$ cat src/rtl/cmp_pkg.sv
// Shared types and sizing helpers for the serial magnitude comparator.
// Results are one-hot {lout,gout,eout}.
package cmp_pkg;

  typedef enum logic [1:0] {
    IDLE = 2'd0,
    RUN  = 2'd1,
    DONE = 2'd2
  } state_t;

  typedef logic [2:0] res_t;

  localparam res_t RES_LT = 3'b100;
  localparam res_t RES_GT = 3'b010;
  localparam res_t RES_EQ = 3'b001;

  function automatic int nslice(input int width);
    return width / 2;
  endfunction

  // A one-slice compare still needs a 1-bit counter.
  function automatic int cnt_width(input int n);
    return (n <= 1) ? 1 : $clog2(n);
  endfunction

endpackage

$ cat src/rtl/cmp_slice_2bit.sv
// Combinational 2-bit unsigned magnitude compare of one operand slice.
module cmp_slice_2bit (
  input  logic [1:0] a,
  input  logic [1:0] b,
  output logic       lt,
  output logic       gt,
  output logic       eq
);

  assign lt = (a < b);
  assign gt = (a > b);
  assign eq = (a == b);

endmodule

$ cat src/rtl/serial_mag_comparator.sv
// Serial magnitude comparator: consumes WIDTH-bit operands as 2-bit slices, MSB first.
// Optional macro SIGNED_CMP_EN: two's-complement compare (sign bit flipped on slice 0).
module serial_mag_comparator
  import cmp_pkg::*;
#(
  parameter int WIDTH = 8
) (
  input  logic       clk,
  input  logic       rst,
  input  logic       start,
  input  logic       lin,
  input  logic       gin,
  input  logic       ein,
  input  logic       slice_valid,
  input  logic [1:0] x_slice,
  input  logic [1:0] y_slice,
  output logic       slice_ready,
  output logic       busy,
  output logic       done,
  output logic       lout,
  output logic       gout,
  output logic       eout
);

  localparam int NSLICE = nslice(WIDTH);
  localparam int CW     = cnt_width(NSLICE);
  localparam logic [CW-1:0] LAST = CW'(NSLICE - 1);

  state_t        state_q, state_d;
  logic [CW-1:0] cnt_q;
  res_t          run_q, run_next, res_q;
  logic          accept, last_slice;
  logic [1:0]    xs, ys;
  logic          s_lt, s_gt, s_eq;

  assign accept     = (state_q == RUN) && slice_valid;
  assign last_slice = accept && (cnt_q == LAST);

`ifdef SIGNED_CMP_EN
  // Flipping the sign bit of the MSB slice maps two's complement onto unsigned order.
  always_comb begin
    xs = x_slice;
    ys = y_slice;
    if (cnt_q == '0) begin
      xs[1] = ~x_slice[1];
      ys[1] = ~y_slice[1];
    end
  end
`else
  assign xs = x_slice;
  assign ys = y_slice;
`endif

  cmp_slice_2bit u_slice (
    .a  (xs),
    .b  (ys),
    .lt (s_lt),
    .gt (s_gt),
    .eq (s_eq)
  );

  always_comb begin
    run_next = run_q;
    if (run_q == RES_EQ) begin
      if (s_lt)      run_next = RES_LT;
      else if (s_gt) run_next = RES_GT;
      else if (s_eq) run_next = RES_EQ;
    end
  end

  always_ff @(posedge clk) begin
    if (rst) state_q <= IDLE;
    else     state_q <= state_d;
  end

  always_comb begin
    state_d = state_q;
    case (state_q)
      IDLE:    if (start) state_d = RUN;
      RUN:     if (last_slice) state_d = DONE;
      DONE:    state_d = IDLE;
      default: state_d = IDLE;
    endcase
  end

  always_comb begin
    slice_ready = (state_q == RUN);
    busy        = (state_q == RUN) || (state_q == DONE);
    done        = (state_q == DONE);
  end

  always_ff @(posedge clk) begin
    if (rst) begin
      cnt_q <= '0;
      run_q <= RES_EQ;
      res_q <= '0;
    end else begin
      if (state_q == IDLE && start) begin
        cnt_q <= '0;
        if (lin)      run_q <= RES_LT;
        else if (gin) run_q <= RES_GT;
        else          run_q <= RES_EQ;
      end
      if (accept) begin
        cnt_q <= cnt_q + CW'(1);
        run_q <= run_next;
      end
      if (last_slice) res_q <= run_next;
    end
  end

  assign {lout, gout, eout} = res_q;

endmodule
$ cat config.mk
export PLATFORM = asap7
export DESIGN_NAME = serial_mag_comparator
export DESIGN_NICKNAME = d
export VERILOG_FILES = /design/src/rtl/cmp_pkg.sv /design/src/rtl/cmp_slice_2bit.sv /design/src/rtl/serial_mag_comparator.sv
export SDC_FILE = /design/constraint.sdc
export NUM_CORES = 1
export LEC_CHECK = 0
export BUFFER_PORTS_ARGS = -buffer_cell BUFx2_ASAP7_75t_R
export CORE_AREA = 2.5 2.5 6.7 6.9
export CORNER = WC
export CTS_CLUSTER_SIZE = 40
export DETAILED_ROUTE_END_ITERATION = 10
export DIE_AREA = 0 0 9.2 9.4
export PLACE_DENSITY = 0.82
export SKIP_LAST_GASP = 1
export SLEW_MARGIN = 40
export SYNTH_ARGS = -nofsm -noshare
export SYNTH_HDL_FRONTEND = slang
export SYNTH_SLANG_ARGS = --single-unit
$ cat constraint.sdc
# times in ps, capacitances in fF
create_clock -name clk -period 750 [get_ports clk]
set_input_delay 75 -clock clk [delete_from_list [all_inputs] [get_ports clk]]
set_output_delay 75 -clock clk [all_outputs]
set_load 2 [all_outputs]
$ cat asap7_excerpts/config.mk
# Excerpt of asap7/config.mk
# A value set with ?= is a default, which the design's own settings replace.
export DONT_USE_CELLS          = *x1p*_ASAP7* *xp*_ASAP7*
export DONT_USE_CELLS          += SDF* ICG*
export MIN_ROUTING_LAYER       ?= M2
export MIN_CLK_ROUTING_LAYER   ?= M4
export MAX_ROUTING_LAYER       ?= M7
$ cat asap7_excerpts/tech.lef
# Excerpt of asap7/lef/asap7_tech_1x_201209.lef
LAYER M2
  TYPE ROUTING ;
  DIRECTION HORIZONTAL ;
  WIDTH 0.018 ;
  PITCH 0.045 0.036 ;
END M2
LAYER M3
  TYPE ROUTING ;
  DIRECTION VERTICAL ;
  PITCH 0.036 ;
  WIDTH 0.018 ;
END M3
LAYER M4
  TYPE ROUTING ;
  DIRECTION HORIZONTAL ;
  PITCH 0.048 ;
  WIDTH 0.024 ;
END M4
LAYER M5
  TYPE ROUTING ;
  DIRECTION VERTICAL ;
  PITCH 0.048 ;
  WIDTH 0.024 ;
END M5
LAYER M6
  TYPE ROUTING ;
  DIRECTION HORIZONTAL ;
  PITCH 0.064 ;
  WIDTH 0.032 ;
END M6
LAYER M7
  TYPE ROUTING ;
  DIRECTION VERTICAL ;
  PITCH 0.064 ;
  WIDTH 0.032 ;
  TYPE ROUTING ;
  DIRECTION VERTICAL ;
END M7
# Excerpt of asap7/lef/asap7sc7p5t_28_R_1x_220121a.lef
SITE asap7sc7p5t
  CLASS CORE ;
  SIZE 0.054 BY 0.270 ;
END asap7sc7p5t
$ cat asap7_excerpts/setRC.tcl
# Excerpt of asap7/setRC.tcl
# Resistance in kohm and capacitance in fF, per um of wire. Final timing uses extracted values instead.
set_layer_rc -layer M2 -resistance 4.62311E-02 -capacitance 1.84542E-01
set_layer_rc -layer M3 -resistance 3.63251E-02 -capacitance 1.53955E-01
set_layer_rc -layer M4 -resistance 2.03083E-02 -capacitance 1.89434E-01
set_layer_rc -layer M5 -resistance 1.93005E-02 -capacitance 1.71593E-01
set_layer_rc -layer M6 -resistance 1.18619E-02 -capacitance 1.76146E-01
set_layer_rc -layer M7 -resistance 1.25311E-02 -capacitance 1.47030E-01
set_wire_rc -signal -resistance 3.23151E-02 -capacitance 1.73323E-01
set_wire_rc -clock -resistance 5.13971E-02 -capacitance 1.44549E-01
$ cat asap7_excerpts/cells.lib
/* Excerpt of the cell library that the flow read, with its values unchanged. Cells: for some kinds
   of gate, the type with the most total area after synthesis (run 1). Some cells of the worst setup
   path after layout (run 1) are included. Delay tables are given for some arcs of that path. All
   files have the units and conditions of the first. Other cells, attributes and tables are omitted.
   */
/* asap7/lib/NLDM/asap7sc7p5t_AO_RVT_SS_nldm_211120.lib.gz */
library (asap7sc7p5t_AO_RVT_SS_nldm_211120) {
  delay_model : table_lookup;
  capacitive_load_unit (1,ff);
  leakage_power_unit : "1pW";
  time_unit : "1ps";
  voltage_unit : "1V";
  input_threshold_pct_fall : 50;
  input_threshold_pct_rise : 50;
  nom_temperature : 100;
  nom_voltage : 0.63;
  output_threshold_pct_fall : 50;
  output_threshold_pct_rise : 50;
  slew_lower_threshold_pct_fall : 10;
  slew_lower_threshold_pct_rise : 10;
  slew_upper_threshold_pct_fall : 90;
  slew_upper_threshold_pct_rise : 90;
  operating_conditions (PVT_0P63V_100C) {
    process : 1;
    temperature : 100;
    voltage : 0.63;
  }
  cell (AO21x1_ASAP7_75t_R) {
    area : 0.08748;
    leakage_power () {
      value : 1595.57;
    }
    pin (Y) {
      direction : output;
      function : "(A1 * A2) + (B)";
      max_capacitance : 46.08;
    }
    pin (A1) {
      direction : input;
      capacitance : 0.514506;
    }
    pin (A2) {
      direction : input;
      capacitance : 0.528252;
    }
    pin (B) {
      direction : input;
      capacitance : 0.529141;
    }
  }
}
/* asap7/lib/NLDM/asap7sc7p5t_INVBUF_RVT_SS_nldm_220122.lib.gz */
library (asap7sc7p5t_INVBUF_RVT_SS_nldm_211120) {
  lu_table_template (delay_template_7x7_x1) {
    variable_1 : input_net_transition;
    variable_2 : total_output_net_capacitance;
  }
  cell (INVx1_ASAP7_75t_R) {
    area : 0.04374;
    leakage_power () {
      value : 707.158;
    }
    pin (Y) {
      direction : output;
      function : "!A";
      max_capacitance : 46.08;
      timing () {
        related_pin : "A";
        timing_sense : negative_unate;
        timing_type : combinational;
        cell_fall (delay_template_7x7_x1) {
          index_1 ("5, 10, 20, 40, 80, 160, 320");
          index_2 ("0.72, 1.44, 2.88, 5.76, 11.52, 23.04, 46.08");
          values ( \
            "8.10077, 11.6397, 18.61, 32.5206, 60.4052, 116.053, 227.272", \
            "10.0385, 13.475, 20.5114, 34.4091, 62.2385, 117.783, 229.035", \
            "13.3213, 17.2632, 24.2587, 38.2193, 66.037, 121.527, 232.688", \
            "17.9629, 23.5335, 31.9242, 45.8725, 73.6283, 129.002, 240.03", \
            "24.2246, 32.2549, 44.0278, 61.344, 89.3587, 144.255, 254.776", \
            "32.7812, 43.8698, 60.0924, 84.6722, 119.795, 176.055, 286.655", \
            "43.8774, 59.4999, 82.2933, 116.631, 166.354, 236.966, 349.355" \
          );
        }
      }
    }
    pin (A) {
      direction : input;
      capacitance : 0.578766;
    }
  }
}
/* asap7/lib/NLDM/asap7sc7p5t_OA_RVT_SS_nldm_211120.lib.gz */
library (asap7sc7p5t_OA_RVT_SS_nldm_211120) {
  cell (OA211x2_ASAP7_75t_R) {
    area : 0.11664;
    leakage_power () {
      value : 2244.72;
    }
    pin (Y) {
      direction : output;
      function : "(A1 * B * C) + (A2 * B * C)";
      max_capacitance : 92.16;
    }
    pin (A1) {
      direction : input;
      capacitance : 0.452518;
    }
    pin (A2) {
      direction : input;
      capacitance : 0.481403;
    }
    pin (B) {
      direction : input;
      capacitance : 0.364942;
    }
    pin (C) {
      direction : input;
      capacitance : 0.375156;
    }
  }
}
/* asap7/lib/NLDM/asap7sc7p5t_SEQ_RVT_SS_nldm_220123.lib */
library (asap7sc7p5t_SEQ_RVT_SS_nldm_220123) {
  lu_table_template (delay_template_7x7) {
    variable_1 : input_net_transition;
    variable_2 : total_output_net_capacitance;
  }
  cell (DFFHQNx1_ASAP7_75t_R) {
    area : 0.2916;
    leakage_power () {
      value : 3148.24;
    }
    pin (QN) {
      direction : output;
      function : "IQN";
      max_capacitance : 46.08;
      timing () {
        related_pin : "CLK";
        timing_sense : non_unate;
        timing_type : rising_edge;
        cell_rise (delay_template_7x7) {
          index_1 ("5, 10, 20, 40, 80, 160, 320");
          index_2 ("0.72, 1.44, 2.88, 5.76, 11.52, 23.04, 46.08");
          values ( \
            "68.8935, 76.5347, 89.0468, 110.158, 148.157, 222.098, 369.315", \
            "70.7005, 78.3365, 90.8545, 111.962, 149.964, 223.905, 371.122", \
            "74.3807, 82.0118, 94.5251, 115.641, 153.635, 227.579, 374.803", \
            "81.1795, 88.81, 101.323, 122.435, 160.434, 234.392, 381.591", \
            "91.51, 99.1698, 111.686, 132.8, 170.79, 244.732, 391.961", \
            "106.218, 113.873, 126.389, 147.51, 185.513, 259.439, 406.666", \
            "126.752, 134.408, 146.944, 168.06, 206.058, 280.033, 427.459" \
          );
        }
      }
    }
    pin (CLK) {
      direction : input;
      capacitance : 0.446638;
    }
    pin (D) {
      direction : input;
      capacitance : 0.524726;
    }
    ff (IQN,IQNN) {
      clocked_on : "CLK";
      next_state : "!D";
    }
  }
}
/* asap7/lib/NLDM/asap7sc7p5t_SIMPLE_RVT_SS_nldm_211120.lib.gz */
library (asap7sc7p5t_SIMPLE_RVT_SS_nldm_211120) {
  lu_table_template (delay_template_7x7_x1) {
    variable_1 : input_net_transition;
    variable_2 : total_output_net_capacitance;
  }
  cell (AND2x2_ASAP7_75t_R) {
    area : 0.08748;
    leakage_power () {
      value : 2258.46;
    }
    pin (Y) {
      direction : output;
      function : "(A * B)";
      max_capacitance : 92.16;
      timing () {
        related_pin : "B";
        timing_sense : positive_unate;
        timing_type : combinational;
        cell_fall (delay_template_7x7_x1) {
          index_1 ("5, 10, 20, 40, 80, 160, 320");
          index_2 ("1.44, 2.88, 5.76, 11.52, 23.04, 46.08, 92.16");
          values ( \
            "28.4799, 33.1928, 41.1152, 55.6228, 83.7529, 139.663, 251.243", \
            "30.1334, 34.8366, 42.7967, 57.3146, 85.4659, 141.352, 252.937", \
            "33.7086, 38.4094, 46.3877, 60.9097, 89.1309, 145.002, 256.54", \
            "40.9098, 45.5245, 53.4123, 67.8477, 96.0312, 151.862, 263.44", \
            "52.0512, 57.0897, 65.2995, 79.9126, 107.983, 163.351, 274.894", \
            "67.3305, 72.7524, 81.4372, 96.4364, 124.595, 180.207, 290.629", \
            "87.5312, 93.6967, 103.125, 118.586, 147.11, 203.057, 314.595" \
          );
        }
      }
    }
    pin (A) {
      direction : input;
      capacitance : 0.447496;
    }
    pin (B) {
      direction : input;
      capacitance : 0.490388;
    }
  }
}
Word level (Yosys, flattened, before mapping)
Cells that the tools add are included.
Word-level totals
  flip-flop bits (word level): 10
  bits of input ports: 11
  output and inout port bits: 6
  logic and storage cells: 34
Operators by class
  add/subtract/negate cells: 1
  $lt $le $gt $ge: 2
  equal/unequal tests: 7
  mux-type cells: 13
  reduce and logical (&&, ||, !) cells: 7
Operators by type and width (count)
  $mux 3: 7
  $mux 2: 5
  $eq 2x2->1 const B: 2
  $pmux 2 s2: 1
  $eq 3x1->1 const B: 1
  $logic_and 1x1->1: 3
  $add 2x1->2 const B: 1
  $eq 2x1->1 const B: 1
  $eq 2x2->1: 1
  $gt 2x2->1: 1
  $logic_not 2->1: 1
  $lt 2x2->1: 1
  $ne 2x1->1 const B: 1
  $ne 2x2->1 const B: 1
  $reduce_and 2->1: 1
  $reduce_bool 2->1: 1
  $logic_or 1x1->1: 1

Longest topological paths before layout
Gate-level depths: netlist (run 1).
  depth in word-level cells: 6
  mapped depth: 6
  gate-level depth less buffers: 4

Hierarchy
A second synthesis (run 1) with hierarchy kept.
Second synthesis, totals
  cell total of the unflattened synthesis: 75
  area, all modules: 8.996 um^2
By module, submodules not included
  serial_mag_comparator: times used 1, cells each 66, area each 8.019 um^2, sequential area each 2.916 um^2
  cmp_slice_2bit: times used 1, cells each 9, area each 0.977 um^2, sequential area each 0.000 um^2

Least setup slack after synthesis (run 1)
OpenSTA, ideal clock, no wires.
  path kind: flip-flop to flip-flop
  start: register state_q[1]
  end: register res_q[0]
  library setup time: 27.3 ps
  arrival: 300.7 ps
  required time: 722.7 ps
  setup slack: 421.9 ps
  cell stages (with the launch flop): 7
  path buffers: 2
  period minus slack after synthesis: 328.1 ps
  cells stage by stage: DFFHQNx1 INVx2 OR5x1 BUFx6f NOR3x1 AO32x1 BUFx3
Between the ends
  word-level cells in the longest chain between the ends: 3
Ends and longest elaborated chain
  from (decl): RTL line serial_mag_comparator.sv:29  | state_t state_q, state_d;
  from (signal assigned): RTL line serial_mag_comparator.sv:73  | else state_q <= state_d;
  $eq 2x1->1: RTL line serial_mag_comparator.sv:36  | assign accept = (state_q == RUN) && slice_valid;
  $logic_and 1x1->1: RTL line serial_mag_comparator.sv:36
  $logic_and 1x1->1: RTL line serial_mag_comparator.sv:37  | assign last_slice = accept && (cnt_q == LAST);
  to (signal assigned): RTL line serial_mag_comparator.sv:108  | if (last_slice) res_q <= run_next;
  to (decl): RTL line serial_mag_comparator.sv:31  | res_t run_q, run_next, res_q;
No other way between the ends.
A chain may end at the register's enable or synchronous reset.

Worst setup path in the final report (run 1)
  start: register state_q[0]
  end: output busy
Between the ends
  word-level cells in the longest chain between the ends: 2
  elaborated cells on any way between the ends: 3
  classes of those cells: 2 x eq/ne; 1 x reduce/logical
Ends and longest elaborated chain
  $eq 2x1->1 or $eq 2x2->1 (tied branches): RTL line serial_mag_comparator.sv:88  | busy = (state_q == RUN) || (state_q == DONE);
  $logic_or 1x1->1 (*): RTL line serial_mag_comparator.sv:88
  to (decl): RTL line serial_mag_comparator.sv:18  | output logic busy,
Every way passes the cells marked *; elsewhere a longest branch is shown, timed or not.

The excerpt's cells in the synthesized netlist (run 1)
Instances and area
  DFFHQNx1: count 10, area 2.916 um^2
  OA211x2: count 8, area 0.933 um^2
  INVx1: count 17, area 0.744 um^2
  AO21x1: count 4, area 0.350 um^2
  AND2x2: count 3, area 0.262 um^2
  other types (20): count 36, area 3.805 um^2
  total: count 78, area 9.010 um^2

Slew, load and delay along the final worst setup path (run 1)
Loads are pin plus wire capacitance. Wire resistance can move a delay away from a plain table lookup.
Launch
  path kind: flip-flop to output port
  clock arrival at the launching flip-flop: 59.5 ps
Arc by arc
  DFFHQNx1: pins CLK -> QN, edge in and out rise -> rise, wire delay to the input 0.0 ps, slew at the input 32.2 ps, load capacitance 3.21 fF, arc delay 101.0 ps, arrival at the output 160.5 ps
  INVx1: pins A -> Y, edge in and out rise -> fall, wire delay to the input 0.2 ps, slew at the input 64.1 ps, load capacitance 1.75 fF, arc delay 30.9 ps, arrival at the output 191.7 ps
  AND2x2: pins B -> Y, edge in and out fall -> fall, wire delay to the input 0.1 ps, slew at the input 33.5 ps, load capacitance 2.76 fF, arc delay 42.7 ps, arrival at the output 234.5 ps
  OR2x2: pins A -> Y, edge in and out fall -> fall, wire delay to the input 0.2 ps, slew at the input 23.4 ps, load capacitance 0.58 fF, arc delay 37.1 ps, arrival at the output 271.8 ps
  BUFx2: pins A -> Y, edge in and out fall -> fall, wire delay to the input 0.0 ps, slew at the input 13.2 ps, load capacitance 2.21 fF, arc delay 32.8 ps, arrival at the output 304.7 ps
At the end point
  arrival: 305.0 ps
  required time: 675.0 ps
  setup slack: 370.0 ps

==> results of run 1 <==
[power by group]
group | internal [mW] | switching [mW] | leakage (nW) | total [mW]
sequential | 0.0132 | 0.000545 | 26.9 | 0.0138
combinational | 0.00370 | 0.00318 | 91.9 | 0.00697
clock | 0.00507 | 0.00453 | 4.71 | 0.00961
[state kept, by name, indices dropped and copies added (netlist names)]
| signal | count |
|---|---|
| run_q | 3 |
| cnt_q | 2 |
| state_q | 2 |
| res_q | 3 |
[kinds of logic (layout without fill, tap and decap cells)]
logic type      Yosys count  after routing  share of synthesized area
flops                    10             10                      0.324
compound gates           23             23                      0.298
simple gates             20             20                      0.220
buf+inv                  25             37                      0.159
[layer usage]
metal	wire (um)	track usage
M2	63	0.0466
M3	77	0.0446
M4	22	0.0207
M5	9	0.0133
M6	0	0
M7	0	0
[layout make-up]
class | instances | share of cell area
Clock buffer | 4 | 0.0314
Inverter | 18 | 0.0750
Multi-Input combinational cell | 43 | 0.437
Sequential cell | 10 | 0.273
Tap cell | 30 | 0.0819
Timing Repair Buffer | 15 | 0.102
[synthesized netlist by cell type, types with 2 or more instances]
cell type / instances
AND3x1: 3
AND2x2: 3
INVx1: 17
OAI21x1: 2
OA211x2: 8
OR3x1: 3
NAND2x1: 3
AO21x1: 4
OA21x2: 2
BUFx2: 3
NOR2x1: 3
BUFx3: 3
OA22x2: 2
AO22x1: 2
DFFHQNx1: 10
[metrics by stage]
| step | power [mW] | hold slack, ps | util | cells |
|---|---|---|---|---|
| 2_1_floorplan | 0.0197 | 70.0 | - | 78 |
| 3_3_place_gp | 0.0211 | 101 | 0.615 | 116 |
| 3_5_place_dp | 0.0212 | 102 | 0.615 | 116 |
| 4_1_cts | 0.0304 | 43.8 | 0.635 | 120 |
| 5_1_grt | 0.0314 | 43.1 | 0.635 | 120 |
| 6_report | 0.0304 | 43.0 | 0.635 | 120 |
[worst max-delay path, cell delays in order (launching register included)]
cell	delay [ps]
DFFHQNx1	101
INVx1	31
AND2x2	43
OR2x2	37
BUFx2	33
[how the worst max path moves through the flow]
stage / from / endpoint / slack, ps / depth (start not counted)
3_5_place_dp: slice_valid / res_q[2]$_SDFFE_PP0P_ / 413 / 5
4_1_cts: state_q[0]$_SDFFE_PP0P_ / busy / 370 / 4
6_report: state_q[0]$_SDFFE_PP0P_ / busy / 370 / 4
2_1_floorplan: state_q[1]$_SDFFE_PP0P_ / res_q[0]$_SDFFE_PP0P_ / 422 / 6
3_3_place_gp: slice_valid / res_q[1]$_SDFFE_PP0P_ / 416 / 5
5_1_grt: state_q[0]$_SDFFE_PP0P_ / busy / 358 / 4
==> out/qor.yml, run 1 <==
insertion_delay_ps: 60
dpl_cell_area_sq_um: 10.4
ant_nets: 0
synth.top_cell.area_share: 0.324
row_count: 15
portBuffers: 15
syn2layout_area_growth_pct: 18.6
final-setup-viol-count: 0
synth_fp_nets: 89
crit_type: "flop to output port"
cts.sinks: 10
initial_core_util: 0.535
grt_usage: 0.0253
clk_pin_slew_ps: 32
netlist_area_sq_um: 9.01
hpwl_um: 142
stdcell_area_sq_um: 10.7
finalMaxSlewViolations: 0
clockBufferDepth: 2
crit_arrival_ps: 305
drc: 0
overflow: 0
num_vias: 708
cts_root_buf: "BUFx2"
synth.yosys.seq_area_share: 0.324
regToRegStartpoint: "state_q[1]$_SDFFE_PP0P_"
power_density_nw_per_um2: 2840
final_cell_mix: "BUFx2, INVx1, DFFHQNx1"
rr_worst_depth: 4
dp_slack_ps: 413
grt_pass1_vias: 660
cp_max_fo: 5
clock_skew_ps: 3.85
gp_congestion: 0.485
final.setup.tns_ps: 0
core_region_area_sq_um: 16.8
r2r_end: "res_q[1]$_SDFFE_PP0P_"
hp-class: "input pin to flop"
fp.dieH_um: 9.40
critPathCaptureType: "output port"
area.sequential_sq_um: 2.92
ys_types: 25
fillers: 94
synth_warnings: 1
startpoint_type: "flop"
hold_buffers: 0
cts_setup_buffers: 0
tightest_slew_ps: 114
post_drt_wl_per_cell_um: 1.44
drt_iter0_markers: 23
postCtsResizedCells: 0
crit_required_ps: 675
leakage_nw: 123
grt_start_max_net_pins: 10
nets: 102
cts_tree: "done"
synth_area_leaders: "DFFHQNx1, OA211x2, INVx1"
cts_buffers: 3
final_common_cell: "BUFx2"
die_w_um: 9.20
ioPinCount: 17
slew_headroom: 0.644
drive_gt1_frac: 0.422
min_period_over_period: 0.507
vias_per_cell: 5.90
rsz0062_at_grt: "false"
maxCapViolCount: 0
avgSynthCellArea_sq_um: 0.116
async_flop_share: 0
status: "finished clean"
die_area_sq_um: 86.5
ff2ff_setup_slack_ps: 418
diodes: 0
dr.pass1.iters: 2
worst_slack_ps: 370
multi_input_area_sq_um: 4.67
worst_hold_path.num_cells: 2
fmax_mhz: 2630
hold_viol: 0
synth_ff_type: "DFFHQNx1"
hold_end: "state_q[1]$_SDFFE_PP0P_"
synth_area_leader_cell: "DFFHQNx1"
fin_crit_ps: 380
htreeDepth: 1
synthCells: 78
grt_first_pass_wirelength_um: 282
vdd.ir_drop.worst_mv: 0.617
hold_start: "rst"
wirelength_um: 173
ys_ff_latch: 10
No activity file was read; power rests on OpenSTA's default activity.
==> run 2, diff against run 1 <==
--- a/config.mk
+++ b/config.mk
@@ -5,13 +5,14 @@
 export SDC_FILE = /design/constraint.sdc
 export NUM_CORES = 1
 export LEC_CHECK = 0
+export ABC_AREA = 1
 export BUFFER_PORTS_ARGS = -buffer_cell BUFx2_ASAP7_75t_R
-export CORE_AREA = 2.5 2.5 6.7 6.9
+export CORE_AREA = 2.5 2.5 7.1 7.3
 export CORNER = WC
 export CTS_CLUSTER_SIZE = 40
 export DETAILED_ROUTE_END_ITERATION = 10
-export DIE_AREA = 0 0 9.2 9.4
-export PLACE_DENSITY = 0.82
+export DIE_AREA = 0 0 9.6 9.8
+export PLACE_DENSITY = 0.74
 export SKIP_LAST_GASP = 1
 export SLEW_MARGIN = 40
 export SYNTH_ARGS = -nofsm -noshare
==> constraint.sdc (replaced) <==
# times in ps, capacitances in fF
create_clock -name clk -period 320 [get_ports clk]
set_input_delay 32 -clock clk [delete_from_list [all_inputs] [get_ports clk]]
set_output_delay 32 -clock clk [all_outputs]
set_load 2 [all_outputs]
==> out/qor.yml, run 2 <==
row_count: 17
power_density_nw_per_um2: 5750
ys_ff_latch: 10
die_area_sq_um: 94.1
cp_num_buf_inv: 2
ant_nets: 0
synth_ff_type: "DFFHQNx1"
rsz0062_at_grt: "false"
cts.sinks: 10
grt_pass1_vias: 654
post_drt_wl_per_cell_um: 1.21
crit_chain: "BUFx3 > NOR2x1 > OR2x2 > BUFx3"
crit_type: "flop to output port"
avgSynthCellArea_sq_um: 0.119
diodes: 0
insertion_delay_ps: 56
async_flop_share: 0
post-route-util: 0.582
final_common_cell: "BUFx2"
synth_fp_nets: 88
synth_warnings: 1
clockBufferDepth: 2
grt_first_pass_wirelength_um: 273
cts_root_buf: "BUFx2"
clk_pin_slew_ps: 27
core_region_area_sq_um: 20.8
vdd.ir_drop.worst_mv: 1.71
synth.top_cell.area_share: 0.319
route.m4.wl_um: 12
hp-class: "input pin to flop"
hold_viol: 0
regToRegStartpoint: "state_q[1]$_SDFFE_PP0P_"
hpwl_um: 150
synthCells: 77
synth_area_leader_cell: "DFFHQNx1"
hold_start: "rst"
nets: 115
min_period_over_period: 0.964
status: "finished clean"
htreeDepth: 1
portBuffers: 15
tightest_slew_ps: 66.8
gp_congestion: 0.464
final.setup.tns_ps: 0
startpoint_type: "flop"
post-synth-top-count-cell: "INVx1"
crit_arrival_ps: 276
reg_top3: "res_q x3, run_q x3"
leakage_nw: 142
fin_crit_ps: 308
grt_start_max_net_pins: 9
cts_tree: "done"
grt_usage: 0.0231
ioPinCount: 17
drc: 0
vias_per_cell: 4.83
synth.yosys.seq_area_share: 0.319
dr.pass1.iters: 2
syn2layout_area_growth_pct: 32.5
netlist_area_sq_um: 9.14
finalMaxSlewViolations: 0
critPathCaptureType: "output port"
critPathTopFamily: "flip-flops"
drive_gt1_frac: 0.431
cpMaxStageDelayCell: "DFFHQNx1"
max_stage_delay_ps: 95
fp.dieH_um: 9.80
num_vias: 657
drt_iter0_markers: 7
drt-m2-wl_um: 51
overflow: 0
final_cell_mix: "BUFx2, INVx1, DFFHQNx1"
final-setup-viol-count: 0
cts_buffers: 3
hold_buffers: 0
initial_core_util: 0.439
crit_required_ps: 288
wirelength_um: 165
die_w_um: 9.60
synth_area_leaders: "DFFHQNx1, AOI21x1, NOR2x1"
ys_types: 19
fillers: 114
dr_wl_m3_um: 78
slew_headroom: 0.791
cp-startpoint: "state_q[1]$_SDFFE_PP0P_"
cpMostUsedCell: "BUFx3"
cp_max_fo: 2
clock_skew_ps: 3.07
fmax_mhz: 3240
maxCapViolCount: 0
synth_top_cells_by_count: "INVx1, DFFHQNx1, NOR2x1"
## run 2: changes by cell type after synthesis, moves of 4 or more
cell     change
OA211x2      -8
AOI21x1      +7
NOR2x1       +6
INVx1        -4
NAND2x1      +4
NAND2x2      +4
OAI21x1      +4
## run 2: power breakdown
| part | total, mW | switching, mW | internal (mW) |
|---|---|---|---|
| sequential | 0.0322 | 0.00123 | 0.0310 |
| clock | 0.0165 | 0.00898 | 0.00749 |
| combinational | 0.0209 | 0.0116 | 0.00925 |
## run 2: worst paths after layout
| kind | slack (ps) | to | cells past startpoint |
|---|---|---|---|
| max | 12 | busy | 4 |
| min reg2reg | 98 | res_q[2]$_SDFFE_PP0P_ | 2 |
| min | 6 | state_q[1]$_SDFFE_PP0P_ | 2 |
| max reg2reg | 14 | run_q[0]$_SDFFE_PP1P_ | 7 |
## run 2: cells by family after synthesis
| family | count (synthesis) | synth area share |
|---|---|---|
| DFF | 10 | 0.319 |
| xor gates and xnor gates | 2 | 0.0351 |
| AOI/OAI and AO/OA | 20 | 0.233 |
| buffers and inverters | 17 | 0.0989 |
| and+or+nand+nor | 28 | 0.314 |
## run 2: cell type report
cell class	count	area [sq um]	share of cell area
Multi-Input combinational cell	50	5.42	0.448
Sequential cell	10	2.92	0.241
Timing Repair Buffer	22	1.63	0.135
Tap cell	34	0.991	0.0818
Inverter	17	0.933	0.0770
Clock buffer	3	0.219	0.0181
## run 2: what timing repair did
action	4_1_cts	5_1_grt
gates resized for setup	1	3
setup buffers	2	2
pin swaps	0	1
setup endpoints to repair	1	2
## run 2: metal layers
metal,global-route usage,share of wire,vias up
M7,0,0,-
M6,0,0,0
M5,0.0196,0.14,0
M4,0.0137,0.073,23
M3,0.0420,0.47,28
M2,0.0390,0.31,318
M1,-,-,288
## run 2: per-stage QoR
step / setup slack (ps) / total power [mW] / hold WS, ps / cells / instance area [sq um]
after CTS: 4.17 / 0.0691 / 5.69 / 134 / 11.8
after global placement: 21.8 / 0.0528 / 71.0 / 129 / 11.4
after detailed placement: 18.0 / 0.0530 / 71.4 / 129 / 11.4
final: 11.7 / 0.0696 / 5.68 / 136 / 12.1
after global routing: 0.885 / 0.0720 / 5.47 / 136 / 12.1
after floorplan: 21.3 / 0.0480 / 27.3 / 77 / 9.14
==> run 3, diff against run 2 <==
--- a/config.mk
+++ b/config.mk
@@ -7,12 +7,12 @@
 export LEC_CHECK = 0
 export ABC_AREA = 1
 export BUFFER_PORTS_ARGS = -buffer_cell BUFx2_ASAP7_75t_R
-export CORE_AREA = 2.5 2.5 7.1 7.3
+export CORE_AREA = 2.5 2.5 6.8 7
 export CORNER = WC
 export CTS_CLUSTER_SIZE = 40
 export DETAILED_ROUTE_END_ITERATION = 10
-export DIE_AREA = 0 0 9.6 9.8
-export PLACE_DENSITY = 0.74
+export DIE_AREA = 0 0 9.3 9.5
+export PLACE_DENSITY = 0.8
 export SKIP_LAST_GASP = 1
 export SLEW_MARGIN = 40
 export SYNTH_ARGS = -nofsm -noshare
==> constraint.sdc (replaced) <==
# times in ps, capacitances in fF
create_clock -name clk -period 340 [get_ports clk]
set_input_delay 34 -clock clk [delete_from_list [all_inputs] [get_ports clk]]
set_output_delay 34 -clock clk [all_outputs]
set_load 2 [all_outputs]
==> out/qor.yml, run 3 (synthesized netlist as in run 2, its figures left out) <==
status: "finished clean"
final_cell_mix: "BUFx2, INVx1, DFFHQNx1"
final.setup.tns_ps: 0
die_w_um: 9.30
seqPwrFrac: 0.481
internal_power_uw: 43.5
multi_input_area_sq_um: 5.32
p_switching_uw: 19.9
overflow: 0
tightest_slew_ps: 67.2
leakage_nw: 132
critPathTopFamily: "flip-flops"
dpl_cell_area_sq_um: 11.1
startpoint_type: "flop"
regToRegStartpoint: "state_q[1]$_SDFFE_PP0P_"
grt_usage: 0.0228
fin_crit_ps: 324
syn2layout_area_growth_pct: 24.9
maxCapViolCount: 0
cp_num_buf_inv: 2
cts_buffers: 3
stdcell_count: 126
clk_pin_slew_ps: 27
reg_top3: "res_q x3, run_q x3"
hold_buffers: 0
power_density_nw_per_um2: 5570
grt_pass1_vias: 613
grt_start_max_net_pins: 9
stdcell_area_sq_um: 11.4
gp_congestion: 0.453
core_region_area_sq_um: 17.1
fmax_mhz: 3080
vias_per_cell: 4.89
final-setup-viol-count: 0
num_vias: 616
initial_core_util: 0.536
hp-class: "input pin to flop"
hold_end: "state_q[1]$_SDFFE_PP0P_"
portBuffers: 15
worst_hold_path.num_cells: 2
dr.pass1.iters: 2
drt_iter0_markers: 1
nets: 109
postCtsResizedCells: 0
pwr-share-clk: 0.245
drive_gt1_frac: 0.375
hpwl_um: 138
wirelength_um: 152
max_stage_delay_ps: 100
rr_worst_depth: 7
power_uw: 63.6
vdd.ir_drop.worst_mv: 1.59
final_common_cell: "BUFx2"
cpMaxStageDelayCell: "DFFHQNx1"
cts_setup_buffers: 0
cts.sinks: 10
row_count: 15
crit_type: "flop to output port"
hold_viol: 0
ioPinCount: 17
rsz0062_at_grt: "false"
fillers: 109
min_period_over_period: 0.954
area.sequential_sq_um: 2.92
hold_start: "rst"
post_drt_wl_per_cell_um: 1.21
cts_tree: "done"
cp_max_fo: 3
finalMaxSlewViolations: 0
ant_nets: 0
die_area_sq_um: 88.4
cts_root_buf: "BUFx2"
whs_ps: 8.72
fp.dieH_um: 9.50
htreeDepth: 1
diodes: 0
crit_required_ps: 306
placed_cells: 122
critPathCaptureType: "output port"
grt_first_pass_wirelength_um: 255
crit_arrival_ps: 290
ff2ff_setup_slack_ps: 34
drc: 0
clock_skew_ps: 3.15
p_comb_frac: 0.274
clockBufferDepth: 2
crit_chain: "NAND2x2 > INVx1 > OR2x2 > BUFx2"
slew_headroom: 0.790
r2r_end: "run_q[0]$_SDFFE_PP1P_"
netSwitchingFraction: 0.314
insertion_delay_ps: 57
run 3: per-stage QoR:
step | util | worst slack [ps]
4_1_cts | 0.664 | 9.53
3_3_place_gp | 0.651 | 32.2
6_report | 0.669 | 15.8
3_5_place_dp | 0.651 | 28.0
5_1_grt | 0.669 | 0.798
2_1_floorplan | - | 41.3
run 3: how the worst max path moves through the flow:
stage                            startpoint                     to  slack [ps]  cells after the start
floorplan           state_q[1]$_SDFFE_PP0P_  run_q[0]$_SDFFE_PP1P_          41                      7
global placement    state_q[1]$_SDFFE_PP0P_  run_q[0]$_SDFFE_PP1P_          32                      7
detailed placement  state_q[1]$_SDFFE_PP0P_  run_q[0]$_SDFFE_PP1P_          28                      7
CTS                 state_q[1]$_SDFFE_PP0P_                   busy          10                      4
global route        state_q[1]$_SDFFE_PP0P_                   busy         0.8                      4
finish              state_q[1]$_SDFFE_PP0P_                   busy          16                      4
run 3: per-layer routing:
metal,up-vias,GRT usage,wire (um)
M1,276,-,-
M2,303,0.0422,59
M3,23,0.0396,65
M4,14,0.0136,12
M5,0,0.0178,14
M6,0,0,0
M7,-,0,0
run 3: cell type report:
type,instances,area share
Clock buffer,3,0.0192
Inverter,17,0.0792
Multi-Input combinational cell,50,0.466
Sequential cell,10,0.255
Tap cell,30,0.0766
Timing Repair Buffer,16,0.103
run 3: power groups by stage:
stage | clock network, mW | registers, mW | logic (mW)
finish | 0.0156 | 0.0306 | 0.0174
global route | 0.0168 | 0.0307 | 0.0184
CTS | 0.0159 | 0.0306 | 0.0176
detailed placement | 0 | 0.0316 | 0.0176
global placement | 0 | 0.0315 | 0.0175
floorplan | 0 | 0.0314 | 0.0138
